<file path="config.mk">
export PLATFORM = ihp-sg13g2
export DESIGN_NAME = counter_ctrl
export DESIGN_NICKNAME = d
export VERILOG_FILES = /design/src/rtl/counter_ctrl.sv
export SDC_FILE = /design/constraint.sdc
export NUM_CORES = 1
export LEC_CHECK = 0
export ABC_AREA = 0
export BUFFER_PORTS_ARGS = -buffer_cell sg13g2_buf_2
export CORE_AREA = 20 20 83 86
export CTS_BUF_LIST = sg13g2_buf_4
export CTS_CLUSTER_DIAMETER = 120
export DETAILED_ROUTE_END_ITERATION = 6
export DIE_AREA = 0 0 103 106
export MAX_ROUTING_LAYER = Metal4
export PLACE_DENSITY = 0.56
export SYNTH_ARGS = -nofsm -noshare
export SYNTH_HDL_FRONTEND = slang
export SYNTH_SLANG_ARGS = --single-unit
</file>
<file path="constraint.sdc">
create_clock -name clk -period 1.3 [get_ports clk]
set_clock_uncertainty 0.15 [all_clocks]
set_input_delay 0.195 -clock clk [delete_from_list [all_inputs] [get_ports clk]]
set_output_delay 0.195 -clock clk [all_outputs]
set_load 0.005 [all_outputs]
</file>
<file path="src/rtl/counter_ctrl.sv">
// counter_ctrl: round-robin arbiter for two requesters that share one 4-bit
// counter. The winner owns the counter for a RUN phase. During that phase the
// counter steps from 0 up to the winner's terminal count. After RUN, a
// one-cycle DONE phase pulses done to the winner.
//
// Optional feature macro: COUNTER_CTRL_PAUSE_EN
//   defined   -> pause port present; pause high in RUN freezes count and state
//   undefined -> no pause port; RUN counts every cycle
//
// Ports
//   clk     in   1  system clock, rising edge
//   reset   in   1  asynchronous active-low reset
//   req     in   2  level requests, bit i = requester i
//   limit0  in   4  terminal count for requester 0, sampled at grant
//   limit1  in   4  terminal count for requester 1, sampled at grant
//   pause   in   1  hold counting in RUN (only with COUNTER_CTRL_PAUSE_EN)
//   gnt     out  2  one-hot grant, high for the whole RUN phase
//   busy    out  1  high whenever not IDLE
//   done    out  2  one-cycle completion pulse to the served requester
//   count   out  4  shared counter value
//
// state | meaning
// ------+------------------------------------------------------------
// IDLE  | no owner; arbitrates on any request
// RUN   | winner owns the counter, count steps 0..latched limit
// DONE  | one-cycle completion pulse to winner, counter cleared

module counter_ctrl (
  input  logic       clk,
  input  logic       reset,
  input  logic [1:0] req,
  input  logic [3:0] limit0,
  input  logic [3:0] limit1,
`ifdef COUNTER_CTRL_PAUSE_EN
  input  logic       pause,
`endif
  output logic [1:0] gnt,
  output logic       busy,
  output logic [1:0] done,
  output logic [3:0] count
);

  typedef enum logic [1:0] {
    IDLE = 2'd0,
    RUN  = 2'd1,
    DONE = 2'd2
  } state_t;

  state_t     state, state_nxt;
  logic       winner, winner_nxt;
  logic       prio, prio_nxt;
  logic [3:0] lim, lim_nxt;
  logic [3:0] count_nxt;
  logic       pick;
  logic       hold;

`ifdef COUNTER_CTRL_PAUSE_EN
  assign hold = pause;
`else
  assign hold = 1'b0;
`endif

  always_ff @(posedge clk or negedge reset) begin
    if (!reset) begin
      state  <= IDLE;
      winner <= 1'b0;
      prio   <= 1'b0;
      lim    <= 4'd0;
      count  <= 4'd0;
    end else begin
      state  <= state_nxt;
      winner <= winner_nxt;
      prio   <= prio_nxt;
      lim    <= lim_nxt;
      count  <= count_nxt;
    end
  end

  // A lone request wins outright; the priority pointer only breaks ties.
  assign pick = (req == 2'b11) ? prio : req[1];

  always_comb begin
    state_nxt  = state;
    winner_nxt = winner;
    prio_nxt   = prio;
    lim_nxt    = lim;
    count_nxt  = count;
    case (state)
      IDLE: begin
        count_nxt = 4'd0;
        if (req != 2'b00) begin
          winner_nxt = pick;
          lim_nxt    = pick ? limit1 : limit0;
          prio_nxt   = ~pick;
          state_nxt  = RUN;
        end
      end
      RUN: begin
        // Abort has precedence over pause and over reaching the limit.
        if (!req[winner]) begin
          state_nxt = IDLE;
          count_nxt = 4'd0;
        end else if (hold) begin
          count_nxt = count;
        end else if (count == lim) begin
          state_nxt = DONE;
          count_nxt = 4'd0;
        end else begin
          count_nxt = count + 4'd1;
        end
      end
      DONE: begin
        state_nxt = IDLE;
        count_nxt = 4'd0;
      end
      default: begin
        state_nxt = IDLE;
        count_nxt = 4'd0;
      end
    endcase
  end

  always_comb begin
    gnt  = 2'b00;
    done = 2'b00;
    busy = (state != IDLE);
    if (state == RUN)  gnt[winner]  = 1'b1;
    if (state == DONE) done[winner] = 1'b1;
  end

endmodule

</file>
==> impl_results.md <==
- Post-Route WL: 2.27 mm
- TNS Setup: 0 ps
- Die H: 106 um
- IO buf count: 20
- Largest net degree at the start of global routing: 9
- Slew margin rel.: 89.5%
- Crit start category: flop
- GRT Util Overall: 4.25%
- Status: complete, no violations
- RePlAce Congestion: 0.710
- CTS buffer count: 3
- Max-fanout violation count: 0
- Worst-margin pin slew: 264 ps
- Most frequent cells in the layout: buf_2, dfrbpq_1, nand4_1
- Synthesis-to-finish area growth: 21.1%
- # setup viols final: 0
- First drt pass iteration count: 2
- # IOs: 21
- Remaining antenna violation count: 0
- Worst path arrival time: 820 ps
- Fmax: 857 MHz
- Min-Delay Path Class: in -> reg
- Post-layout util: 36.2%
- Skew-Pair Late Insertion Delay: 170 ps
- Synth warnings: 1
- H-tree depth: 1
- Vias: 543
- Cell Count, Final, Fillers Out: 91
- Commonest non-fill, non-tap cell in the layout: buf_2
- RSZ-0062 raised after global routing: no
- Metal3 wire length: 1.22 mm
- Final #Nets: 105
- Peak supply drop: 5710 uV
- Hold Buf Count CTS: 0
- Syn avg cell area: 17.1 um^2
- Die W: 103 um
- Flop and latch count out of synthesis: 12
- Sequential area share after synthesis: 52.1%
- Avg Vias per Cell: 5.97
- Pleak: 0.153 uW
- Core Region: 3770 um^2
- Max_cap viols: 0
- Wirelength per Cell: 25.0 um
- Max clock buf depth: 2
- # Post-CTS Setup Buffers: 0
- CTS tree: done
- Global-route wire length before repair: 3.57 mm
- Fraction of layout cells with a size suffix above 1: 26.4%
- Residual DRC: 0
- CP max stage delay: 200 ps
- Die ar.: 10900 um^2
- Final Max Tran Viols: 0
- Final min period: 1170 ps
- Worst Path Required: 950 ps
- Initial DRC count: 32
- Count of final hold-check violations: 0
- Filler Cell Count: 262
- Synth Cell Area: 1130 um^2
- Root Buffer: buf_4
- # resized after CTS: 0
- Vias in the first global route: 564
- DR WL Metal4: 1 um
- P per Cell Area: 959 nW/um^2
- Grt total ovfl: 0
- Gate Count Post-Synth: 66
- Post-synth cell types: 16
- Tap Count: 0
- Critical Path, Cell by Cell: nor2_1, inv_1, buf_2
- N_diodes: 0
- Crit Path Max Fanout: 7
- Syn nets: 78
- Post-DP HPWL: 1.85 mm
- Clock sink total: 12
- Number of core rows: 16
- Initial Util: 29.9%
- DP Cell Count: 88
- WS Path Type: reg -> out
- Final period utilization: 89.8%
- Worst path slowest cell: dfrbpq_1
- Crit end category: output pin
- Wire length on Metal2: 1.05 mm
- Antenna violations before repair: 0
- Clock transition at the registers of the reported paths: 40 ps
-- stage by stage --
stage | power [uW] | setup WS [ps] | hold slack, ps | instance area (um^2)
finish | 1310 | 133 | 68.8 | 1370
global route | 1400 | 32.9 | 78.1 | 1370
CTS | 1320 | 131 | 69.1 | 1370
detailed placement | 1160 | 249 | 161 | 1320
global placement | 1160 | 250 | 167 | 1320
floorplan | 1010 | 348 | 131 | 1130
-- worst max-delay path, delay by kind of cell (launching register included) --
| kind | cells | cell delay, ps |
|---|---|---|
| buffers and inverters | 2 | 300 |
| AND/OR/NAND/NOR | 1 | 150 |
| flip-flops | 1 | 200 |
-- state kept, by name (all words and copies together), names as in the netlist --
register / count
lim: 4
count: 4
state: 2
prio: 1
winner: 1
-- layer usage --
metal / GRT usage [%] / share of wire [%]
Metal5: - / 0
Metal4: 0 / 0.044
Metal3: 5.43 / 54
Metal2: 6.85 / 46
-- cells by family (layout without fill, tap and decap cells) --
group / count (synthesis) / after routing / share of synthesized area, %
AND/OR/NAND/NOR: 35 / 35 / 29.4
flip-flops: 12 / 12 / 52.1
AO/OA/AOI/OAI: 7 / 7 / 5.63
XOR/XNOR: 7 / 7 / 9.00
buffers and inverters: 4 / 29 / 2.25
multiplexers: 1 / 1 / 1.61
-- cells in the mapped netlist --
cell type / instances / share of area [%]
and2_1: 2 / 1.6
nand4_1: 8 / 7.7
nand3_1: 7 / 5.6
nor4_2: 1 / 1.9
xor2_1: 6 / 7.7
o21ai_1: 7 / 5.6
nor2b_1: 2 / 1.6
nand2b_1: 2 / 1.6
nor3_1: 6 / 4.8
nor2_1: 2 / 1.3
mux2_1: 1 / 1.6
inv_1: 3 / 1.4
buf_2: 1 / 0.80
dfrbpq_1: 12 / 52
xnor2_1: 1 / 1.3
nand2_1: 5 / 3.2
-- power by group --
part,switching (uW),internal (uW)
clock,75.5,84.9
sequential,69.7,678
combinational,215,186
total,361,950
-- path summary, 6_finish.rpt --
kind                                 from       end  slack, ps  cells after the start
worst min register to register       prio      prio        170                      2
worst min-delay path            limit0[0]    lim[0]         70                      3
max in group asynchronous           reset    winner        660                      2
worst max register to register   count[1]  state[1]        250                      3
worst max-delay path             state[0]      busy        130                      3
min in group asynchronous           reset  count[1]        110                      1
-- layout make-up --
type | instances | area [um^2] | area share (%)
clock buffers | 3 | 43.5 | 3.19
multi-input cells | 50 | 515 | 37.7
repair buffers | 23 | 203 | 14.9
inverters | 3 | 16.3 | 1.20
flip-flops and latches | 12 | 588 | 43.0
No activity file was read; power rests on OpenSTA's default activity.
